This design was run with a modified .lib file in place of the original IHP SG13G2 PDK's. Gate delays, capacitances and power were changed (see the excerpt below), so these are not the results of the original IHP SG13G2. The PDK's .lef, .gds and wire RC files are unchanged.

`config.mk`:
```
export PLATFORM = ihp-sg13g2
export DESIGN_NAME = stopwatch_timer_flat
export DESIGN_NICKNAME = d
export VERILOG_FILES = /design/src/rtl/stopwatch_pkg.sv /design/src/rtl/stopwatch_timer_if.sv /design/src/rtl/stopwatch_timer_debounce.sv /design/src/rtl/stopwatch_timer.sv /design/src/flat_wrapper.sv
export SDC_FILE = /design/constraint.sdc
export NUM_CORES = 1
export LEC_CHECK = 0
export BUFFER_PORTS_ARGS = -buffer_cell sg13g2_buf_2
export CAP_MARGIN = 0
export CORE_UTILIZATION = 49
export DETAILED_ROUTE_END_ITERATION = 7
export LIB_FILES = /design/modified/sg13g2_stdcell_typ_1p20V_25C.lib
export PLACE_DENSITY = 0.75
export SLEW_MARGIN = 20
export SYNTH_ARGS = -nofsm -noshare
export SYNTH_HDL_FRONTEND = slang
export SYNTH_HIERARCHICAL = 1
export SYNTH_SLANG_ARGS = --single-unit
```
`constraint.sdc`:
```
create_clock -name clk -period 2 [get_ports clk]
set_clock_uncertainty 0.1 [all_clocks]
set_input_delay 0.2 -clock clk [delete_from_list [all_inputs] [get_ports clk]]
set_output_delay 0.2 -clock clk [all_outputs]
set_load 0.02 [all_outputs]
```
`src/rtl/stopwatch_pkg.sv`:
```
// stopwatch_pkg: shared state encoding, display limits and helpers
// for the stopwatch time-base and the display driver.
package stopwatch_pkg;

  typedef enum logic [1:0] {
    IDLE,
    RUN,
    PAUSE
  } sw_state_t;

  localparam logic [6:0] CS_MAX   = 7'd99;
  localparam logic [6:0] SEC_MAX  = 7'd59;
  localparam logic [6:0] MIN_MAX  = 7'd59;
  localparam logic [6:0] HOUR_MAX = 7'd99;

  typedef struct packed {
    logic [6:0] cs;
    logic [6:0] sec;
    logic [6:0] min;
    logic [6:0] hour;
  } sw_time_t;

  function automatic logic [6:0] wrap_inc(
    input logic [6:0] v,
    input logic [6:0] max
  );
    return (v == max) ? 7'd0 : v + 7'd1;
  endfunction

endpackage

```
`src/rtl/stopwatch_timer_if.sv`:
```
// stopwatch_timer_if: raw buttons in, binary time and status out.
// master = time-base core, slave = board/display side.
interface stopwatch_timer_if;

  logic       btn_ss;
  logic       btn_clr;
  logic       btn_lap;
  logic [7:0] centisec;
  logic [7:0] sec;
  logic [7:0] min;
  logic [7:0] hour;
  logic       running;
  logic       lap_hold;

  modport master (
    input  btn_ss, btn_clr, btn_lap,
    output centisec, sec, min, hour,
    output running, lap_hold
  );

  modport slave (
    output btn_ss, btn_clr, btn_lap,
    input  centisec, sec, min, hour,
    input  running, lap_hold
  );

endinterface

```
`src/rtl/stopwatch_timer_debounce.sv`:
```
// btn_debounce: 2-FF synchronizer, stability filter and
// one-cycle press pulse for a single raw push-button.
module btn_debounce #(
  parameter int DEBOUNCE_CYCLES = 1_000_000
) (
  input  logic clk,
  input  logic rst,
  input  logic btn,
  output logic press
);

  localparam int CW = $clog2(DEBOUNCE_CYCLES + 1);
  localparam logic [CW-1:0] CNT_LAST =
    CW'(DEBOUNCE_CYCLES - 1);

  logic          sync1;
  logic          sync2;
  logic          level;
  logic          level_q;
  logic [CW-1:0] cnt;

  // bring the raw pin into the clk domain
  always_ff @(posedge clk or posedge rst) begin
    if (rst) begin
      sync1 <= 1'b0;
      sync2 <= 1'b0;
    end else begin
      sync1 <= btn;
      sync2 <= sync1;
    end
  end

  // accept a new level after enough equal samples
  always_ff @(posedge clk or posedge rst) begin
    if (rst) begin
      cnt   <= '0;
      level <= 1'b0;
    end else if (sync2 == level) begin
      cnt <= '0;
    end else if (cnt == CNT_LAST) begin
      cnt   <= '0;
      level <= sync2;
    end else begin
      cnt <= cnt + CW'(1);
    end
  end

  // pulse only on an accepted press, never on release
  always_ff @(posedge clk or posedge rst) begin
    if (rst) begin
      level_q <= 1'b0;
      press   <= 1'b0;
    end else begin
      level_q <= level;
      press   <= level & ~level_q;
    end
  end

endmodule

```
`src/rtl/stopwatch_timer.sv`:
```
// stopwatch_timer: button conditioning, IDLE/RUN/PAUSE control,
// centisecond prescaler, h:m:s.cs cascade and lap freeze.
module stopwatch_timer
  import stopwatch_pkg::*;
#(
  parameter int CLK_HZ          = 50_000_000,
  parameter int DEBOUNCE_CYCLES = 1_000_000
) (
  input logic               clk,
  input logic               rst,
  stopwatch_timer_if.master sw
);

  localparam int PRE_N = CLK_HZ / 100;
  localparam int PW =
    (PRE_N > 1) ? $clog2(PRE_N) : 1;
  localparam logic [PW-1:0] PRE_LAST = PW'(PRE_N - 1);

  sw_state_t     state;
  logic          running_q;
  logic          lap_hold_q;
  logic [PW-1:0] pre;
  logic [6:0]    cs_q;
  logic [6:0]    sec_q;
  logic [6:0]    min_q;
  logic [6:0]    hour_q;
  sw_time_t      live;
  sw_time_t      lap_q;
  sw_time_t      disp;
  logic          ss_p;
  logic          clr_p;
  logic          lap_p;
  logic          clr_eff;
  logic          lap_eff;
  logic          tick;

  btn_debounce #(
    .DEBOUNCE_CYCLES(DEBOUNCE_CYCLES)
  ) u_db_ss (
    .clk  (clk),
    .rst  (rst),
    .btn  (sw.btn_ss),
    .press(ss_p)
  );

  btn_debounce #(
    .DEBOUNCE_CYCLES(DEBOUNCE_CYCLES)
  ) u_db_clr (
    .clk  (clk),
    .rst  (rst),
    .btn  (sw.btn_clr),
    .press(clr_p)
  );

  btn_debounce #(
    .DEBOUNCE_CYCLES(DEBOUNCE_CYCLES)
  ) u_db_lap (
    .clk  (clk),
    .rst  (rst),
    .btn  (sw.btn_lap),
    .press(lap_p)
  );

  assign clr_eff = clr_p && (state != RUN);
  assign lap_eff = lap_p && (state == RUN);
  assign tick    = (state == RUN) && (pre == PRE_LAST);
  assign live    = {cs_q, sec_q, min_q, hour_q};

  // control FSM; clear beats start/stop and lap
  always_ff @(posedge clk or posedge rst) begin
    if (rst) begin
      state      <= IDLE;
      running_q  <= 1'b0;
      lap_hold_q <= 1'b0;
    end else if (clr_eff) begin
      state      <= IDLE;
      running_q  <= 1'b0;
      lap_hold_q <= 1'b0;
    end else begin
      if (lap_eff) lap_hold_q <= ~lap_hold_q;
      if (ss_p) begin
        unique case (state)
          IDLE: begin
            state     <= RUN;
            running_q <= 1'b1;
          end
          RUN: begin
            state     <= PAUSE;
            running_q <= 1'b0;
          end
          PAUSE: begin
            state     <= RUN;
            running_q <= 1'b1;
          end
          default: begin
            state     <= IDLE;
            running_q <= 1'b0;
          end
        endcase
      end
    end
  end

  // prescaler holds in PAUSE to keep the fraction
  always_ff @(posedge clk or posedge rst) begin
    if (rst) begin
      pre <= '0;
    end else if (clr_eff) begin
      pre <= '0;
    end else if (state == RUN) begin
      pre <= tick ? '0 : pre + PW'(1);
    end
  end

  // cascaded counters, 99:59:59.99 wraps to zero
  always_ff @(posedge clk or posedge rst) begin
    if (rst) begin
      cs_q   <= '0;
      sec_q  <= '0;
      min_q  <= '0;
      hour_q <= '0;
    end else if (clr_eff) begin
      cs_q   <= '0;
      sec_q  <= '0;
      min_q  <= '0;
      hour_q <= '0;
    end else if (tick) begin
      cs_q <= wrap_inc(cs_q, CS_MAX);
      if (cs_q == CS_MAX) begin
        sec_q <= wrap_inc(sec_q, SEC_MAX);
        if (sec_q == SEC_MAX) begin
          min_q <= wrap_inc(min_q, MIN_MAX);
          if (min_q == MIN_MAX) begin
            hour_q <= wrap_inc(hour_q, HOUR_MAX);
          end
        end
      end
    end
  end

  // snapshot live time as the hold is raised
  always_ff @(posedge clk or posedge rst) begin
    if (rst) begin
      lap_q <= '0;
    end else if (lap_eff && !lap_hold_q) begin
      lap_q <= live;
    end
  end

  assign disp        = lap_hold_q ? lap_q : live;
  assign sw.centisec = {1'b0, disp.cs};
  assign sw.sec      = {1'b0, disp.sec};
  assign sw.min      = {1'b0, disp.min};
  assign sw.hour     = {1'b0, disp.hour};
  assign sw.running  = running_q;
  assign sw.lap_hold = lap_hold_q;

endmodule

```
`src/flat_wrapper.sv`:
```
// flat-port wrapper written by rule: the top's interface ports become plain ports
module stopwatch_timer_flat import stopwatch_pkg::*;
#(
  parameter int CLK_HZ          = 50_000_000,
  parameter int DEBOUNCE_CYCLES = 1_000_000
)
  (clk, rst, sw_btn_ss, sw_btn_clr, sw_btn_lap, sw_centisec, sw_sec, sw_min, sw_hour, sw_running, sw_lap_hold);
  stopwatch_timer_if sw_i ();
  input logic clk;
  input logic rst;
  input wire logic [$bits(sw_i.btn_ss)-1:0] sw_btn_ss;
  input wire logic [$bits(sw_i.btn_clr)-1:0] sw_btn_clr;
  input wire logic [$bits(sw_i.btn_lap)-1:0] sw_btn_lap;
  output wire logic [$bits(sw_i.centisec)-1:0] sw_centisec;
  output wire logic [$bits(sw_i.sec)-1:0] sw_sec;
  output wire logic [$bits(sw_i.min)-1:0] sw_min;
  output wire logic [$bits(sw_i.hour)-1:0] sw_hour;
  output wire logic [$bits(sw_i.running)-1:0] sw_running;
  output wire logic [$bits(sw_i.lap_hold)-1:0] sw_lap_hold;
  assign sw_i.btn_ss = sw_btn_ss;
  assign sw_i.btn_clr = sw_btn_clr;
  assign sw_i.btn_lap = sw_btn_lap;
  assign sw_centisec = sw_i.centisec;
  assign sw_sec = sw_i.sec;
  assign sw_min = sw_i.min;
  assign sw_hour = sw_i.hour;
  assign sw_running = sw_i.running;
  assign sw_lap_hold = sw_i.lap_hold;
  stopwatch_timer #(.CLK_HZ(CLK_HZ), .DEBOUNCE_CYCLES(DEBOUNCE_CYCLES)) u_core (.clk(clk), .rst(rst), .sw(sw_i));
endmodule
```
`ihp-sg13g2_excerpts/config.mk`:
```
# Excerpt of ihp-sg13g2/config.mk
# A value set with ?= is a default, which the design's own settings replace.
export DONT_USE_CELLS += \
sg13g2_lgcp_1 \
sg13g2_sighold \
sg13g2_slgcp_1 \
sg13g2_dfrbp_2
export IO_PLACER_V ?= Metal2
export IO_PLACER_H ?= Metal3
export MIN_ROUTING_LAYER    ?= Metal2
export MAX_ROUTING_LAYER    ?= Metal5
```
`ihp-sg13g2_excerpts/tech.lef`:
```
# Excerpt of ihp-sg13g2/lef/sg13g2_tech.lef
LAYER Metal2
  TYPE ROUTING ;
  DIRECTION VERTICAL ;
  PITCH 0.48 ;
  WIDTH 0.20 ;
END Metal2
LAYER Metal3
  TYPE ROUTING ;
  DIRECTION HORIZONTAL ;
  PITCH 0.42 ;
  WIDTH 0.20 ;
END Metal3
LAYER Metal4
  TYPE ROUTING ;
  DIRECTION VERTICAL ;
  PITCH 0.48 ;
  WIDTH 0.20 ;
END Metal4
LAYER Metal5
  TYPE ROUTING ;
  DIRECTION HORIZONTAL ;
  PITCH 0.42 ;
  WIDTH 0.20 ;
END Metal5
# Excerpt of ihp-sg13g2/lef/sg13g2_stdcell.lef
SITE CoreSite
  CLASS CORE ;
  SIZE 0.48 BY 3.78 ;
END CoreSite
```
`ihp-sg13g2_excerpts/setRC.tcl`:
```
# Excerpt of ihp-sg13g2/setRC.tcl
# Resistance in kohm and capacitance in pF, per um of wire. Final timing uses extracted values instead.
set_layer_rc -layer Metal2 -resistance 2.53519E-03 -capacitance 1.69121E-04
set_layer_rc -layer Metal3 -resistance 1.54329E-03 -capacitance 1.82832E-04
set_layer_rc -layer Metal4 -resistance 6.31424E-04 -capacitance 1.66454E-04
set_layer_rc -layer Metal5 -resistance 6.84051E-04 -capacitance 8.57431E-05
set_wire_rc -signal -resistance 2.07259E-03 -capacitance 1.73072E-04
set_wire_rc -clock -resistance 2.48603E-03 -capacitance 1.44812E-04
```
`ihp-sg13g2_excerpts/modified/cells.lib`:
```
/* modified .lib: these are not the original PDK's values */
/* An excerpt, not the whole library; the values are the modified ones that the flow read. Cells:
   for some kinds of gate, the type with the most instances after synthesis of the first run. Some
   cells of the worst setup path after synthesis of the first run are included. Delay tables are
   given for some arcs of that path, cut to the rows and columns near its slews and loads. Where
   several tables fit an arc's edges, the slowest sets its delay; tables that set no delay on this
   path are left out. The other tables are samples, cut to their first index points. Everything else
   is left out. */
/* /design/modified/sg13g2_stdcell_typ_1p20V_25C.lib (modified) */
library (sg13g2_stdcell_typ_1p20V_25C) {
  delay_model : table_lookup;
  capacitive_load_unit (1,pf);
  leakage_power_unit : "1pW";
  time_unit : "1ns";
  voltage_unit : "1V";
  nom_voltage : 1.2;
  power_lut_template (POWER_7x7ds1) {
    variable_1 : input_transition_time;
    variable_2 : total_output_net_capacitance;
  }
  lu_table_template (TIMING_DELAY_7x7ds1) {
    variable_1 : input_net_transition;
    variable_2 : total_output_net_capacitance;
  }
  power_lut_template (passive_POWER_7x1ds1) {
    variable_1 : input_transition_time;
  }
  cell (sg13g2_a21oi_1) {
    area : 9.072;
    cell_leakage_power : 144.241;
    pin (Y) {
      direction : "output";
      function : "!((A1*A2)+B1)";
      max_capacitance : 0.3;
      timing () {
        related_pin : "A1";
        timing_sense : negative_unate;
        timing_type : combinational;
        cell_rise (TIMING_DELAY_7x7ds1) {
          index_1 ("0.0186, 0.0966");
          index_2 ("0.001, 0.0234");
          values ( \
            "0.0637979, 0.243036", \
            "0.098801, 0.28718" \
          );
        }
      }
    }
    pin (A1) {
      direction : "input";
      capacitance : 0.00388796;
      rise_capacitance : 0.00385184;
      fall_capacitance : 0.00392408;
    }
    pin (A2) {
      direction : "input";
      capacitance : 0.00393384;
      rise_capacitance : 0.00399361;
      fall_capacitance : 0.00387408;
    }
    pin (B1) {
      direction : "input";
      capacitance : 0.00371299;
      rise_capacitance : 0.00380395;
      fall_capacitance : 0.00362205;
    }
  }
  cell (sg13g2_and2_1) {
    area : 9.072;
    cell_leakage_power : 207.791;
    pin (X) {
      direction : "output";
      function : "(A*B)";
      max_capacitance : 0.3;
    }
    pin (A) {
      direction : "input";
      capacitance : 0.00300022;
      rise_capacitance : 0.00300236;
      fall_capacitance : 0.00299807;
    }
    pin (B) {
      direction : "input";
      capacitance : 0.00299262;
      rise_capacitance : 0.00305561;
      fall_capacitance : 0.00292963;
    }
  }
  cell (sg13g2_and4_1) {
    area : 14.5152;
    pin (X) {
      direction : "output";
      function : "(A*B*C*D)";
      max_capacitance : 0.3;
      timing () {
        related_pin : "C";
        timing_sense : positive_unate;
        timing_type : combinational;
        cell_rise (TIMING_DELAY_7x7ds1) {
          index_1 ("0.174, 0.3294");
          index_2 ("0.001, 0.0234");
          values ( \
            "0.204117, 0.297234", \
            "0.241484, 0.338075" \
          );
        }
      }
    }
    pin (A) {
      direction : "input";
      capacitance : 0.00279633;
      rise_capacitance : 0.00278055;
      fall_capacitance : 0.00281211;
    }
    pin (B) {
      direction : "input";
      capacitance : 0.00294503;
      rise_capacitance : 0.00298571;
      fall_capacitance : 0.00290435;
    }
    pin (C) {
      direction : "input";
      capacitance : 0.0029396;
      rise_capacitance : 0.00299126;
      fall_capacitance : 0.00288794;
    }
    pin (D) {
      direction : "input";
      capacitance : 0.002949;
      rise_capacitance : 0.0030118;
      fall_capacitance : 0.00288619;
    }
  }
  cell (sg13g2_buf_1) {
    area : 7.2576;
    cell_leakage_power : 118.039;
    pin (X) {
      direction : "output";
      function : "A";
      max_capacitance : 0.3;
    }
    pin (A) {
      direction : "input";
      capacitance : 0.00217285;
      rise_capacitance : 0.00220102;
      fall_capacitance : 0.00214469;
    }
  }
  cell (sg13g2_buf_16) {
    area : 45.36;
    pin (X) {
      direction : "output";
      function : "A";
      max_capacitance : 4.8;
      timing () {
        related_pin : "A";
        timing_sense : positive_unate;
        timing_type : combinational;
        cell_rise (TIMING_DELAY_7x7ds1) {
          index_1 ("0.0186, 0.0966, 0.174");
          index_2 ("0.001, 0.3744");
          values ( \
            "0.0682829, 0.158529", \
            "0.114204, 0.205907", \
            "0.143992, 0.238154" \
          );
        }
      }
    }
    pin (A) {
      direction : "input";
      capacitance : 0.0163679;
      rise_capacitance : 0.0166424;
      fall_capacitance : 0.0160934;
    }
  }
  cell (sg13g2_dfrbpq_1) {
    area : 48.9888;
    cell_leakage_power : 536.042;
    pin (Q) {
      direction : "output";
      function : "IQ";
      max_capacitance : 0.3;
      timing () {
        related_pin : "CLK";
        timing_sense : non_unate;
        timing_type : rising_edge;
        cell_fall (TIMING_DELAY_7x7ds1) {
          index_1 ("0.0186, 0.0966");
          index_2 ("0.001, 0.0234, 0.039");
          values ( \
            "0.169714, 0.23003, 0.268104", \
            "0.211083, 0.271538, 0.309763" \
          );
        }
      }
    }
    pin (CLK) {
      direction : "input";
      capacitance : 0.00254811;
      rise_capacitance : 0.0027318;
      fall_capacitance : 0.00233379;
      internal_power () {
        rise_power (passive_POWER_7x1ds1) {
          index_1 ("0.0186, 0.0966, 0.174");
          values ( \
            "0.00850604, 0.00820859, 0.00822891" \
          );
        }
      }
    }
    pin (D) {
      direction : "input";
      capacitance : 0.00130605;
      rise_capacitance : 0.00129677;
      fall_capacitance : 0.00131534;
    }
    pin (RESET_B) {
      direction : "input";
      capacitance : 0.00467973;
      rise_capacitance : 0.00468886;
      fall_capacitance : 0.00467211;
    }
    ff (IQ,IQN) {
      clear : "RESET_B'";
      clocked_on : "CLK";
      next_state : "D";
    }
  }
  cell (sg13g2_inv_1) {
    area : 5.4432;
    cell_leakage_power : 80.6441;
    pin (Y) {
      direction : "output";
      function : "!(A)";
      max_capacitance : 0.3;
      timing () {
        related_pin : "A";
        timing_sense : negative_unate;
        timing_type : combinational;
        cell_rise (TIMING_DELAY_7x7ds1) {
          index_1 ("0.0186, 0.0966");
          index_2 ("0.001, 0.0234");
          values ( \
            "0.0234438, 0.0967825", \
            "0.0454101, 0.145212" \
          );
        }
      }
    }
    pin (A) {
      direction : "input";
      capacitance : 0.00283878;
      rise_capacitance : 0.00289001;
      fall_capacitance : 0.00278755;
    }
  }
  cell (sg13g2_mux2_1) {
    area : 18.144;
    cell_leakage_power : 534.556;
    pin (X) {
      direction : "output";
      function : "(!S*A0)+(S*A1)";
      max_capacitance : 0.3;
      timing () {
        related_pin : "S";
        timing_sense : negative_unate;
        timing_type : combinational;
        when : "(A0 * !A1)";
        cell_rise (TIMING_DELAY_7x7ds1) {
          index_1 ("0.0186, 0.0966, 0.174");
          index_2 ("0.001, 0.0234");
          values ( \
            "0.130585, 0.208829", \
            "0.168215, 0.246576", \
            "0.191617, 0.269949" \
          );
        }
      }
      internal_power () {
        related_pin : "S";
        rise_power (POWER_7x7ds1) {
          index_1 ("0.0186, 0.0966, 0.174");
          index_2 ("0.001, 0.0234");
          values ( \
            "0.0114367, 0.0119163", \
            "0.0113216, 0.0117769", \
            "0.0112823, 0.0116484" \
          );
        }
      }
    }
    pin (A0) {
      direction : "input";
      capacitance : 0.00286397;
      rise_capacitance : 0.0029077;
      fall_capacitance : 0.00282022;
    }
    pin (A1) {
      direction : "input";
      capacitance : 0.00297115;
      rise_capacitance : 0.00301471;
      fall_capacitance : 0.00292759;
    }
    pin (S) {
      direction : "input";
      capacitance : 0.00520182;
      rise_capacitance : 0.00524949;
      fall_capacitance : 0.00515415;
    }
  }
  cell (sg13g2_nand2_1) {
    area : 7.2576;
    cell_leakage_power : 117.806;
    pin (Y) {
      direction : "output";
      function : "!(A*B)";
      max_capacitance : 0.3;
    }
    pin (A) {
      direction : "input";
      capacitance : 0.00372285;
      rise_capacitance : 0.00377666;
      fall_capacitance : 0.00366904;
    }
    pin (B) {
      direction : "input";
      capacitance : 0.00384177;
      rise_capacitance : 0.00399388;
      fall_capacitance : 0.00368966;
    }
  }
  cell (sg13g2_nand3_1) {
    area : 9.072;
    pin (Y) {
      direction : "output";
      function : "!(A*B*C)";
      max_capacitance : 0.3;
      timing () {
        related_pin : "C";
        timing_sense : negative_unate;
        timing_type : combinational;
        cell_fall (TIMING_DELAY_7x7ds1) {
          index_1 ("0.0186, 0.0966");
          index_2 ("0.001, 0.0234, 0.039");
          values ( \
            "0.0480069, 0.161711, 0.239772", \
            "0.06963, 0.187961, 0.26644" \
          );
        }
      }
    }
    pin (A) {
      direction : "input";
      capacitance : 0.0037149;
      rise_capacitance : 0.0037613;
      fall_capacitance : 0.0036685;
    }
    pin (B) {
      direction : "input";
      capacitance : 0.00388224;
      rise_capacitance : 0.00401823;
      fall_capacitance : 0.00374625;
    }
    pin (C) {
      direction : "input";
      capacitance : 0.00384313;
      rise_capacitance : 0.00399932;
      fall_capacitance : 0.00368694;
    }
  }
  cell (sg13g2_nor2_1) {
    area : 7.2576;
    cell_leakage_power : 106.971;
    pin (Y) {
      direction : "output";
      function : "!(A+B)";
      max_capacitance : 0.3;
    }
    pin (A) {
      direction : "input";
      capacitance : 0.00334475;
      rise_capacitance : 0.0033134;
      fall_capacitance : 0.0033761;
    }
    pin (B) {
      direction : "input";
      capacitance : 0.00321097;
      rise_capacitance : 0.00329205;
      fall_capacitance : 0.00312987;
    }
  }
  cell (sg13g2_nor4_2) {
    area : 21.7728;
    pin (Y) {
      direction : "output";
      function : "!(A+B+C+D)";
      max_capacitance : 0.6;
      timing () {
        related_pin : "B";
        timing_sense : negative_unate;
        timing_type : combinational;
        cell_rise (TIMING_DELAY_7x7ds1) {
          index_1 ("0.0186, 0.0966, 0.174");
          index_2 ("0.001, 0.0468");
          values ( \
            "0.0861856, 0.308779", \
            "0.106735, 0.330405", \
            "0.12011, 0.347605" \
          );
        }
      }
    }
    pin (A) {
      direction : "input";
      capacitance : 0.00633477;
      rise_capacitance : 0.00626159;
      fall_capacitance : 0.00640794;
    }
    pin (B) {
      direction : "input";
      capacitance : 0.00628888;
      rise_capacitance : 0.00626979;
      fall_capacitance : 0.00630795;
    }
    pin (C) {
      direction : "input";
      capacitance : 0.00623927;
      rise_capacitance : 0.00627017;
      fall_capacitance : 0.00620837;
    }
    pin (D) {
      direction : "input";
      capacitance : 0.00608737;
      rise_capacitance : 0.00629055;
      fall_capacitance : 0.00588419;
    }
  }
  cell (sg13g2_o21ai_1) {
    area : 9.072;
    cell_leakage_power : 159.566;
    pin (Y) {
      direction : "output";
      function : "!((A1+A2)*B1)";
      max_capacitance : 0.3;
      timing () {
        related_pin : "A1";
        timing_sense : negative_unate;
        timing_type : combinational;
        cell_rise (TIMING_DELAY_7x7ds1) {
          index_1 ("0.0186, 0.0966, 0.174");
          index_2 ("0.001, 0.0234, 0.039");
          values ( \
            "0.0782046, 0.261644, 0.387251", \
            "0.111558, 0.299557, 0.425496", \
            "0.133244, 0.332005, 0.458405" \
          );
        }
      }
    }
    pin (A1) {
      direction : "input";
      capacitance : 0.00340527;
      rise_capacitance : 0.00349882;
      fall_capacitance : 0.00331171;
    }
    pin (A2) {
      direction : "input";
      capacitance : 0.00337401;
      rise_capacitance : 0.00356282;
      fall_capacitance : 0.0031852;
    }
    pin (B1) {
      direction : "input";
      capacitance : 0.00324173;
      rise_capacitance : 0.00333262;
      fall_capacitance : 0.00315084;
    }
  }
  cell (sg13g2_or3_1) {
    area : 12.7008;
    cell_leakage_power : 184.104;
    pin (X) {
      direction : "output";
      function : "(A+B+C)";
      max_capacitance : 0.3;
      timing () {
        related_pin : "A";
        timing_sense : positive_unate;
        timing_type : combinational;
        cell_rise (TIMING_DELAY_7x7ds1) {
          index_1 ("0.0186, 0.0966");
          index_2 ("0.001, 0.0234, 0.039");
          values ( \
            "0.0574552, 0.117655, 0.156557", \
            "0.0938434, 0.154395, 0.193261" \
          );
        }
      }
    }
    pin (A) {
      direction : "input";
      capacitance : 0.00290554;
      rise_capacitance : 0.00291739;
      fall_capacitance : 0.0028937;
    }
    pin (B) {
      direction : "input";
      capacitance : 0.00283095;
      rise_capacitance : 0.00287211;
      fall_capacitance : 0.00278979;
    }
    pin (C) {
      direction : "input";
      capacitance : 0.00269145;
      rise_capacitance : 0.00279932;
      fall_capacitance : 0.00258359;
    }
  }
  cell (sg13g2_tielo) {
    area : 7.2576;
    cell_leakage_power : 123.216;
    pin (L_LO) {
      direction : "output";
      function : "0";
    }
  }
  cell (sg13g2_xnor2_1) {
    area : 14.5152;
    cell_leakage_power : 214.244;
    pin (Y) {
      direction : "output";
      function : "!(A^B)";
      max_capacitance : 0.3;
      timing () {
        related_pin : "A";
        timing_sense : non_unate;
        timing_type : combinational;
        cell_rise (TIMING_DELAY_7x7ds1) {
          index_1 ("0.0186, 0.0966, 0.174");
          index_2 ("0.001, 0.0234");
          values ( \
            "0.0592917, 0.203192", \
            "0.0893122, 0.238255", \
            "0.107961, 0.26854" \
          );
        }
      }
      internal_power () {
        related_pin : "B";
        rise_power (POWER_7x7ds1) {
          index_1 ("0.0186, 0.0966, 0.174");
          index_2 ("0.001, 0.0234, 0.039");
          values ( \
            "0.00843194, 0.0083969, 0.0082056", \
            "0.00807452, 0.00824163, 0.00820102", \
            "0.00808043, 0.0082564, 0.00819811" \
          );
        }
      }
    }
    pin (A) {
      direction : "input";
      capacitance : 0.00646506;
      rise_capacitance : 0.00650323;
      fall_capacitance : 0.00642689;
    }
    pin (B) {
      direction : "input";
      capacitance : 0.00585156;
      rise_capacitance : 0.00587605;
      fall_capacitance : 0.00582706;
    }
  }
}
```
Results with the modified .lib:
## Word level (Yosys, flattened, before mapping)

Index checks and enable logic that the tools add are counted.

| cells by class | value |
|---|---|
| add/sub/neg operators | 8 |
| equal/unequal tests | 14 |
| mux-type cells | 36 |
| bitwise gates (word level) | 10 |
| reduce and logical (&&, ||, !) cells | 20 |

Operator list:

| cell | count |
|---|---|
| 7-bit 2-to-1 mux | 18 |
| 20-bit 2-to-1 mux | 6 |
| 20-bit by 1-bit adder with 20-bit output, second input constant | 3 |
| 20-bit equality test, second input constant | 3 |
| 19-bit 2-to-1 mux | 3 |
| 7-bit by 1-bit adder with 7-bit output, second input constant | 4 |
| 28-bit 2-to-1 mux | 1 |
| 19-bit by 1-bit adder with 19-bit output, second input constant | 1 |
| 19-bit equality test, second input constant | 1 |
| 7-bit by 6-bit equality test with 1-bit output, second input constant | 2 |
| 7-bit equality test, second input constant | 2 |
| 2-bit nonzero test | 7 |
| 2-bit AND reduction | 4 |
| 1-bit NOT | 7 |
| 1-bit 2-to-1 mux | 5 |
| 1-bit logical AND | 4 |
| 2-bit 2-to-1 mux | 2 |
| 2-bit one-hot mux with 2 select lines | 1 |
| 4-bit AND reduction | 1 |
| 1-bit bitwise AND | 3 |
| 1-bit equality test | 3 |
| 3-bit AND reduction | 1 |
| 2-bit by 1-bit equality test with 1-bit output, second input constant | 1 |
| 2-bit equality test, second input constant | 1 |
| 4 further kinds | 4 |

| storage, ports and cells | value |
|---|---|
| register bits after elaboration | 154 |
| bits of input ports | 5 |
| output and inout port bits | 34 |
| word-level logic and storage cells | 118 |

## Logic depth before layout (Yosys ltp)

Gate-level depths: netlist of the first run.

| logic depth | value |
|---|---|
| depth after elaboration | 7 |
| mapped depth | 8 |
| gate-level depth less buffers | 5 |

## Hierarchy

The synthesis of the first run kept the hierarchy.

Modules (own cells, without submodules):

| module | instances | cells an instance | area each (sq um) | seq. area each (sq um) |
|---|---|---|---|---|
| stopwatch_timer | 1 | 467 | 8197.3 | 3821.1 |
| btn_debounce | 3 | 122 | 2237.2 | 1224.7 |

## Least setup slack after synthesis of the first run

No wires, ideal clock.

| timing path | value |
|---|---|
| path kind | register to register |
| start | register u_core.pre[5] |
| end | register u_core.min_q[1] |
| library setup time | 0.131 ns |
| arrival | 1.303 ns |
| required time | 1.769 ns |
| slack | 0.467 ns |
| stages on the path, launching flop included | 9 |
| cell sequence | dfrbpq_1 > buf_8 > nand2b_1 > nor4_2 > and4_1 > buf_8 > buf_16 > nand3_1 > mux2_1 |

| on the way | value |
|---|---|
| word-level cells in the longest chain between the ends | 4 |

Ends and longest elaborated chain:

| element | line | text |
|---|---|---|
| start, declared | stopwatch_timer.sv:22 | `logic [PW-1:0] pre;` |
| start signal, assigned | stopwatch_timer.sv:111 | `pre <= tick ? '0 : pre + PW'(1);` |
| 19-bit equality test | stopwatch_timer.sv:66 | `assign tick = (state == RUN) && (pre == PRE_LAST);` |
| 1-bit logical AND | stopwatch_timer.sv:66 |  |
| 2-bit nonzero test (no line) | n/a |  |
| 3-bit AND reduction (no line) | n/a |  |
| end signal, assigned | stopwatch_timer.sv:132 | `min_q <= wrap_inc(min_q, MIN_MAX);` |
| end, declared | stopwatch_timer.sv:25 | `logic [6:0] min_q;` |

No other way between the ends.
A chain may end at the register's enable or synchronous reset.

## Worst setup path in the final report of the first run

| timing path | value |
|---|---|
| start | register u_core.lap_hold_q (netlist: u_core/sw.lap_hold) |
| end | output sw_centisec[4] |

| on the way | value |
|---|---|
| word-level cells in the longest chain between the ends | 1 |

Ends and longest elaborated chain:

| element | line | text |
|---|---|---|
| start, declared | stopwatch_timer.sv:21 | `logic lap_hold_q;` |
| start signal, assigned | stopwatch_timer.sv:80 | `if (lap_eff) lap_hold_q <= ~lap_hold_q;` |
| 28-bit 2-to-1 mux | stopwatch_timer.sv:150 | `assign disp = lap_hold_q ? lap_q : live;` |
| end, declared | flat_wrapper.sv:14 | `output wire logic [$bits(sw_i.centisec)-1:0] sw_centisec;` |

No other way between the ends.

## Use of the excerpt's cells after synthesis of the first run

Cells by type:

| cell | count | area (sq um) |
|---|---|---|
| dfrbpq_1 | 153 | 7495.3 |
| mux2_1 | 62 | 1124.9 |
| nor2_1 | 62 | 450.0 |
| nand2_1 | 54 | 391.9 |
| nand3_1 | 53 | 480.8 |
| o21ai_1 | 51 | 462.7 |
| buf_1 | 36 | 261.3 |
| inv_1 | 35 | 190.5 |
| xnor2_1 | 34 | 493.5 |
| and2_1 | 28 | 254.0 |
| a21oi_1 | 18 | 163.3 |
| and4_1 | 10 | 145.2 |
| or3_1 | 6 | 76.2 |
| nor4_2 | 4 | 87.1 |
| buf_16 | 1 | 45.4 |
| tielo | 1 | 7.3 |
| other types (21) | 225 | 2779.5 |
| total | 833 | 14908.8 |

## Cell delays on the worst setup path before layout of the first run

No wires, ideal clock.

| start of the path | value |
|---|---|
| path kind | register to register |
| clock arrival at the launching flip-flop | 0.0000 ns |

Arc by arc:

| cell | timing arc | transitions | input transition (ns) | output load (pF) | arc delay (ns) | output arrival (ns) |
|---|---|---|---|---|---|---|
| dfrbpq_1 | CLK -> Q | rise -> fall | 0.0000 | 0.0081 | 0.1789 | 0.1789 |
| buf_8 | A -> X | fall -> fall | 0.0383 | 0.0305 | 0.1011 | 0.2800 |
| nand2b_1 | A_N -> Y | fall -> fall | 0.0336 | 0.0063 | 0.0770 | 0.3570 |
| nor4_2 | B -> Y | fall -> rise | 0.0478 | 0.0337 | 0.2531 | 0.6100 |
| and4_1 | C -> X | rise -> rise | 0.2738 | 0.0084 | 0.2594 | 0.8695 |
| buf_8 | A -> X | rise -> rise | 0.0690 | 0.0290 | 0.1114 | 0.9809 |
| buf_16 | A -> X | rise -> rise | 0.0367 | 0.0398 | 0.0884 | 1.0693 |
| nand3_1 | C -> Y | rise -> fall | 0.0301 | 0.0052 | 0.0724 | 1.1417 |
| mux2_1 | S -> X | fall -> rise | 0.0797 | 0.0013 | 0.1611 | 1.3028 |

| end of the path | value |
|---|---|
| arrival | 1.3028 ns |
| required time | 1.7694 ns |
| slack | 0.4665 ns |

Results with the modified .lib:
==> qor.txt, run 1 <==
outcome - finished with violations
failing checks - negative hold slack, max-fanout violations
Net Sw Frac - 15.58%
Inst Count DP - 861
area delta synth->final - 10.17%
multiplexer area fraction after synthesis - 7.545%
Compound-Gate Fraction of Synth Area - 6.096%
initial antenna violation count - 0
Rows - 45
final setup fails - 0
wire length of the first global-routing pass - 38070 µm
DRT Pass-1 Iters - 5
Tcrit/Tclk final - 93.28%
crit path buf inv count - 3
CP max stage cell - dfrbpq_1
switching component of the power - 1.049 mW
later-pin clock latency in the skew report - 0.46 ns
post-synthesis simple-gate area fraction - 23.77%
grt total ovfl - 0
cells after synthesis - 833
Gate power share - 1.3%
clock sinks - 153
I/O pin cnt - 39
min-delay worst type - primary input to asynchronous set/reset pin
clock buffer depth - 3
Starting Density - 50.44%
worst setup margin - 0.1344 ns
Max Cap Viol - 0
Max Fclk - 536.0 MHz
synth warn - 7
synth top area cells - dfrbpq_1 50%, mux2_1 7.5%, xnor2_1 3.3%, nand3_1 3.2%, o21ai_1 3.1%
FF+latch count, synth - 153
Tapcells - 0
Synth area leader - dfrbpq_1
routability congestion estimate - 0.4741
RSZ-0062 raised after global routing - false
Layout Nets - 920
Slew headroom - 85.32%
CTS clock-pin slew for the worst setup and hold paths - 0.03 ns
Die Ht - 209.4 µm
cell area after synthesis - 0.01491 mm²
Synth top area share - 50.27%
Pwr Total - 6.736 mW
Slew @ Worst Pin - 0.3681 ns
largest family of logic cells by synthesized area - simple AND/OR/NAND/NOR gates
H-tree Lvls - 5
CP Capture Type - output port
dpl ws - 0.2749 ns
drt drc - 0
max-slew violation count - 0
via count - 6172
Port-buffer cells - 34
GRT Util Overall - 7.081%
Int Power - 5.685 mW
vias in the first global route - 6307
CP top delay family - buffers and inverters
type of origin of the critical path - flip-flop
Antenna Cells - 0
TritonCTS clock tree - built
root buffer cell - buf_8
Worst EP required - 1.70 ns
largest net degree at the start of global routing - 17
Clock power frac - 51.0%
ANT nets after route - 0
power per cell area - 410.1 mW/mm²
cell mode on critical path - buf_2
share of layout cells above drive strength 1 - 11.52%
hold violation total from the final report - 1
Wirelength per Cell - 24.72 µm
xor/xnor cell area share of the yosys netlist - 4.771%
post-synthesis sequential area ratio - 50.27%
Setup TNS - 0 ns
ys flop type - dfrbpq_1
Detailed Route WL - 22740 µm
max incr delay on CP - 0.31 ns
CORE AREA - 0.02956 mm²
CP max FO - 8
Yosys cell types - 37
Reg power frac - 47.7%
final hold slack - -0.002584 ns
total CTS buffers - 49
Synth Area per Inst - 17.90 µm²
die area - 0.04386 mm²
LEAKAGE - 1772 nW
worst vdd ir - 0.004878 V
min Tclk post-route - 1.866 ns
critical path start-end classification - flip-flop to output port
placed wire-length estimate - 16060 µm
vias per cell - 6.709
fin cells - 920
worst path arrival time - 1.57 ns
max-fanout violation count - 1
cells along the critical path - buf_4, buf_2, mux2_1, buf_2
1st-iter DRT viols - 340
chip width - 209.4 µm
[final timing paths]
path,start,slack [ns],to,cells after the start
worst min-delay path,rst,-0.003,u_core/u_db_ss/cnt[7],2
worst max register to register,u_core/cs_q[1],0.26,u_core/sec_q[6],6
worst min register to register,u_core/u_db_ss/sync1,0.11,u_core/u_db_ss/sync2,0
min in group clk,u_core/u_db_ss/sync1,0.11,u_core/u_db_ss/sync2,0
worst max-delay path,u_core/sw.lap_hold,0.13,sw_centisec[4],4
max in group asynchronous,rst,1.16,u_core/hour_q[5],4
[cell families after synthesis]
kind of cell,Yosys count
XOR/XNOR,49
AO/OA/AOI/OAI,90
multiplexers,62
buffers and inverters,109
AND/OR/NAND/NOR,369
flip-flops,153
other,1
[routing by layer]
metal / vias to the layer above / GRT usage [%] / share of wire, % / wire, µm
Metal1: 3208 / - / - / -
Metal2: 2841 / 18.12 / 53 / 12100
Metal3: 123 / 10.85 / 43 / 9812
Metal4: 0 / 0.1601 / 3.6 / 828
Metal5: - / 0 / 0 / 0
[power groups by stage]
stage	sequential, mW	clock [mW]	combinational [mW]
detailed placement	3.25	0	0.0853
floorplan	3.25	0	0.0552
global placement	3.25	0	0.0837
CTS	3.21	3.47	0.0892
global route	3.22	3.62	0.0987
finish	3.21	3.43	0.0873
[layout by cell type (no fill, tap or decap), types with 23 or more instances in the layout]
| master | n |
|---|---|
| nor3_1 | 23 |
| buf_2 | 40 |
| nor2_1 | 62 |
| nand4_1 | 33 |
| nand3_1 | 53 |
| inv_1 | 42 |
| mux2_1 | 62 |
| buf_8 | 35 |
| nand2_1 | 54 |
| and2_1 | 28 |
| xnor2_1 | 34 |
| o21ai_1 | 51 |
| dfrbpq_1 | 153 |
| buf_1 | 56 |
| nor4_1 | 30 |
[layout make-up]
type	count	area, µm²
Fill cell	1562	13130
Sequential cell	153	7495
Multi-Input combinational cell	570	6289
Clock buffer	49	1504
Timing Repair Buffer	102	880.0
Inverter	35	190.5
Clock inverter	7	38.10
Tie cell	4	29.03
[worst reg2reg max path, stage delays in order (launching register included)]
cell and delay [ns]:
dfrbpq_1 0.29, nand4_1 0.12, nor4_1 0.19, and4_1 0.33
buf_1 0.29, nand3b_1 0.13, mux2_1 0.17
[timing repair]
| item | CTS | global route |
|---|---|---|
| endpoints found under the hold margin | 3 | 0 |
| setup buffers | 0 | 0 |
| cloned | 0 | 0 |
| hold buffers | 3 | 0 |
| gates resized for setup | 1 | 2 |
| endpoints found under the setup margin | 7 | 12 |
[cell usage after synthesis, types with 2 or more instances]
cell / count
dfrbpq_1: 153
mux2_1: 62
nor2_1: 62
nand2_1: 54
nand3_1: 53
o21ai_1: 51
buf_1: 36
inv_1: 35
xnor2_1: 34
nand4_1: 33
nor4_1: 30
and2_1: 28
nor3_1: 23
a21oi_1: 18
buf_8: 17
nand2b_1: 17
xor2_1: 15
buf_2: 13
nand3b_1: 13
a221oi_1: 12
and3_1: 11
and4_1: 10
nor2b_1: 9
buf_4: 7
a21o_1: 6
or3_1: 6
nor4_2: 4
a22oi_1: 3
and4_2: 3
nor3_2: 3
or2_1: 3
or4_1: 3
or4_2: 2
[state kept, by name, indices dropped and copies added, names as in the netlist, 2 cells and up]
register / count
u_core/hour_q: 7
u_core/cs_q: 7
u_core/pre: 19
u_core/sec_q: 7
u_core/state: 2
u_core/lap_q: 28
u_core/u_db_lap/cnt: 20
u_core/u_db_clr/cnt: 20
u_core/min_q: 7
u_core/u_db_ss/cnt: 20
[stage by stage]
stage / util [%] / instance area [µm²]
floorplan: - / 14930
CTS: 55.55 / 16420
global route: 55.57 / 16430
detailed placement: 50.16 / 14830
global placement: 50.16 / 14830
finish: 55.57 / 16430
No activity file was read; power rests on OpenSTA's default activity.
==> run 2: changes to the inputs <==
CELL_PAD_IN_SITES_DETAIL_PLACEMENT = 0   (was not set)
CELL_PAD_IN_SITES_GLOBAL_PLACEMENT = 1   (was not set)
CORE_UTILIZATION = 45   (was 49)
PLACE_DENSITY = 0.81   (was 0.75)
SETUP_SLACK_MARGIN = 0.02   (was not set)
Results with the modified .lib:
==> qor.txt, run 2 (synthesis gave the netlist of run 1 again) <==
largest net degree at the start of global routing - 17
chip width - 217.0 µm
Worst EP required - 2.21 ns
LEAKAGE - 2112 nW
Port-buffer cells - 34
Antenna Cells - 0
type of origin of the critical path - flip-flop
total CTS buffers - 49
area delta synth->final - 10.64%
routability congestion estimate - 0.4643
wire length of the first global-routing pass - 38330 µm
outcome - finished with violations
Die Ht - 217.0 µm
1st-iter DRT viols - 272
Max Cap Viol - 0
dpl ws - 0.2216 ns
min Tclk post-route - 1.789 ns
Routed Metal4 length - 294 µm
failing checks - max-fanout violations
max-fanout violation count - 1
Layout Nets - 928
I/O pin cnt - 39
max reg flops - 28
Metal3 WL post-DR - 10020 µm
Biggest register - u_core/lap_q
Max Fclk - 559.1 MHz
Starting Density - 46.25%
drt drc - 0
via count - 6078
vias in the first global route - 6220
clock sinks - 153
power per cell area - 410.5 mW/mm²
commonest non-fill, non-tap cells in the layout - 152 x dfrbpq_1, 62 x mux2_1, 62 x nor2_1, 59 x buf_1, 54 x nand2_1
CORE AREA - 0.03223 mm²
critical path start-end classification - flip-flop to flip-flop
TritonCTS clock tree - built
CP max FO - 8
min-delay worst type - primary input to asynchronous set/reset pin
ANT nets after route - 0
max-slew violation count - 0
Metal2 WL - 12670 µm
H-tree Lvls - 5
GRT Util Overall - 6.606%
Slew @ Worst Pin - 0.3905 ns
die area - 0.04710 mm²
Tcrit/Tclk final - 89.43%
area of the multi-input gates - 0.006289 mm²
hold violation total from the final report - 0
DRT Pass-1 Iters - 4
CTS clock-pin slew for the worst setup and hold paths - 0.03 ns
source of the critical timing path - u_core/cs_q[1]
vias per cell - 6.550
Fill cells - 1761
Slew headroom - 84.43%
Pwr Total - 6.770 mW
Wirelength per Cell - 24.78 µm
Detailed Route WL - 23000 µm
Tapcells - 0
root buffer cell - buf_8
worst vdd ir - 0.009723 V
initial antenna violation count - 0
grt total ovfl - 0
Inst Count DP - 869
Rows - 47
RSZ-0062 raised after global routing - false
worst setup margin - 0.2114 ns
CP Capture Type - flip-flop
Setup TNS - 0 ns
most common cell after layout, fill and taps aside - dfrbpq_1
worst path arrival time - 2.00 ns
later-pin clock latency in the skew report - 0.46 ns
placed wire-length estimate - 16440 µm
register area - 0.007497 mm²
share of layout cells above drive strength 1 - 12.07%
final setup fails - 0
RR Startpoint - u_core/cs_q[1]
clock buffer depth - 3
fin cells - 928
-- run 2: cell count changes in the layout (fill, tap and decap cells not counted) --
cell,before,now
buf_2,40,45
buf_1,56,59
dfrbpq_1,153,152
dfrbpq_2,0,1
-- run 2: area by class of cell --
cell class / instances / share of cell area (%)
clock buffer: 49 / 9.119
inverter: 35 / 1.155
timing repair buffer: 110 / 5.742
tie: 4 / 0.1760
multi-input combinational: 570 / 38.13
sequential: 153 / 45.45
clock inverter: 7 / 0.2310
-- run 2: where the power goes --
group	switching [mW]	internal [mW]
combinational	0.0617	0.0300
sequential	0.0163	3.20
clock	1.00	2.46
total	1.08	5.69
-- run 2: worst paths after layout --
check | end | slack [ns] | cells after the start
max | u_core/sec_q[3] | 0.21 | 6
min | u_core/u_db_clr/sync1 | 0.02 | 2
max reg2reg | u_core/sec_q[3] | 0.21 | 6
min reg2reg | u_core/u_db_ss/sync2 | 0.11 | 0
max in group asynchronous | u_core/hour_q[1] | 1.22 | 4
min in group clk | u_core/u_db_ss/sync2 | 0.11 | 0
-- run 2: stage by stage --
step / cell area, µm² / hold slack (ns) / utilization [%]
after floorplan: 14930 / 0.1020 / -
after CTS: 16480 / 0.02004 / 51.14
final: 16490 / 0.02227 / 51.17
after global placement: 14890 / 0.1025 / 46.20
after detailed placement: 14890 / 0.1040 / 46.20
after global routing: 16490 / 0.04474 / 51.17
-- run 2: critical path, cell delays in order (launching register included) --
cell and delay (ns):
dfrbpq_1 0.31, nand4_1 0.13, nor4_1 0.19, and4_1 0.35
buf_1 0.30, a21oi_1 0.18, nor3_1 0.10
-- run 2: repair_timing --
| action | CTS | global route |
|---|---|---|
| setup buffers | 0 | 0 |
| hold endpoints to repair | 3 | 0 |
| setup endpoints to repair | 3 | 14 |
| hold buffers | 3 | 0 |
| gates resized for setup | 1 | 4 |
-- run 2: layer usage --
layer | part of all wire (%) | up-vias | global-route usage, %
Metal5 | 0.057 | - | 0
Metal4 | 1.3 | 4 | 0
Metal3 | 44 | 72 | 10.28
Metal2 | 55 | 2782 | 16.85
Metal1 | - | 3220 | -
==> run 3: changes to the inputs <==
CORE_ASPECT_RATIO = 1.75   (was not set)
Results with the modified .lib:
==> qor.txt, run 3 (synthesis gave the netlist of run 1 again) <==
power per cell area - 411.1 mW/mm²
Port-buffer cells - 34
max-slew violation count - 0
Setup TNS - 0 ns
max-fanout violation count - 1
Worst Min Path Start - u_core/u_db_ss/sync1
Clock power frac - 51.2%
hold path depth - 0
Tcrit/Tclk final - 91.65%
worst vdd ir - 0.006256 V
placed wire-length estimate - 17290 µm
root buffer cell - buf_8
min Tclk post-route - 1.833 ns
type of origin of the critical path - flip-flop
CORE AREA - 0.03269 mm²
critical path start-end classification - flip-flop to output port
initial antenna violation count - 0
Setup Fix Bufs, Post-CTS - 0
Slew headroom - 85.28%
ANT nets after route - 0
largest net degree at the start of global routing - 17
clock sinks - 153
CP max stage cell - dfrbpq_1
cell mode on critical path - buf_2
dpl ws - 0.2812 ns
cells along the critical path - buf_2, buf_2, mux2_1, buf_2
CP Capture Type - output port
Die Ht - 275.8 µm
Net Sw Frac - 16.10%
switching component of the power - 1.091 mW
Slew @ Worst Pin - 0.3692 ns
RSZ-0062 raised after global routing - false
RR Endpoint - u_core/sec_q[3]
min-delay worst type - flip-flop to flip-flop
Wirelength per Cell - 25.79 µm
Max Cap Viol - 0
grt total ovfl - 0
Antenna Cells - 0
Gate power share - 1.3%
area delta synth->final - 10.60%
max incr delay on CP - 0.29 ns
fin util - 50.44%
commonest non-fill, non-tap cells in the layout - 153 x dfrbpq_1, 62 x mux2_1, 62 x nor2_1, 55 x buf_1, 54 x nand2_1
I/O pin cnt - 39
GRT Util Overall - 6.861%
r2r setup slk - 0.18 ns
Starting Density - 45.60%
worst setup margin - 0.1670 ns
share of layout cells above drive strength 1 - 12.00%
later-pin clock latency in the skew report - 0.46 ns
TritonCTS clock tree - built
most common cell after layout, fill and taps aside - dfrbpq_1
Worst EP required - 1.70 ns
Detailed Route WL - 23850 µm
1st-iter DRT viols - 401
RR Startpoint - u_core/cs_q[1]
CTS clock-pin slew for the worst setup and hold paths - 0.03 ns
Layout Nets - 925
Tapcells - 0
clock buffer depth - 3
Reg power frac - 47.4%
drt drc - 0
DRT Pass-1 Iters - 4
failing checks - max-fanout violations
worst min-delay path endpoint - u_core/u_db_ss/sync2
via count - 6229
Int Power - 5.685 mW
chip width - 172.6 µm
total CTS buffers - 49
die area - 0.04760 mm²
Fill cells - 1826
Pwr Total - 6.779 mW
Max Fclk - 545.5 MHz
wire length of the first global-routing pass - 39230 µm
max reg flops - 28
Biggest register - u_core/lap_q
final setup fails - 0
worst r2r path cells - 6
worst path arrival time - 1.53 ns
Rows - 63
vias in the first global route - 6185
vias per cell - 6.734
LEAKAGE - 2165 nW
routability congestion estimate - 0.4515
H-tree Lvls - 5
CP max FO - 8
outcome - finished with violations
hold violation total from the final report - 0
-- run 3: cell count changes in the layout (fill, tap and decap cells not counted), sizes merged --
cell	delta
buf	-4
dlygate4sd3	+1
-- run 3: metal layers --
layer   wire, µm  part of all wire [%]  vias to the layer above  global-route usage (%)
Metal1         -                     -                     3217                       -
Metal2     14320                    60                     2882                   19.11
Metal3      8989                    38                      128                   9.194
Metal4       533                   2.2                        2                       0
Metal5        16                 0.067                        -                       0
-- run 3: worst max-delay path, delay by kind of cell (launching register included) --
kind | cells | cell delay, ns
buffers and inverters | 3 | 0.56
DFF | 1 | 0.29
muxes | 1 | 0.23
-- run 3: area by class of cell --
type | count | area, µm² | share of cell area [%]
clock inverter | 7 | 38.10 | 0.2311
inverter | 35 | 190.5 | 1.155
timing repair buffer | 107 | 943.5 | 5.722
multi-input combinational | 570 | 6289 | 38.14
tie | 4 | 29.03 | 0.1761
clock buffer | 49 | 1504 | 9.122
sequential | 153 | 7495 | 45.46
-- run 3: through the flow --
stage | std cells | area, µm² | hold WS [ns]
final | 925 | 16490 | 0.1136
after floorplan | 836 | 14930 | 0.1020
after detailed placement | 865 | 14880 | 0.1045
after global routing | 925 | 16490 | 0.1203
after global placement | 865 | 14880 | 0.1027
after CTS | 925 | 16490 | 0.1148
-- run 3: power by group through the flow --
stage / Combinational [mW] / Clock (mW) / Sequential, mW
floorplan: 0.0552 / 0 / 3.25
global placement: 0.0862 / 0 / 3.25
detailed placement: 0.0879 / 0 / 3.25
CTS: 0.0931 / 3.52 / 3.21
global route: 0.103 / 3.65 / 3.21
finish: 0.0912 / 3.47 / 3.21
-- run 3: worst max-delay path by stage --
stage,startpoint,end,depth (start not counted)
floorplan,rst,u_core/cs_q[0],1
global placement,u_core/cs_q[1],u_core/sec_q[6],6
detailed placement,u_core/cs_q[1],u_core/sec_q[6],6
CTS,u_core/sw.lap_hold,sw_hour[1],4
global route,u_core/sw.lap_hold,sw_centisec[4],4
finish,u_core/sw.lap_hold,sw_centisec[1],4
-- run 3: timing repair --
action | CTS | global route
hold endpoints to repair | 4 | 0
hold buffers | 4 | 0
endpoints found under the setup margin | 6 | 13
resized for setup | 1 | 2
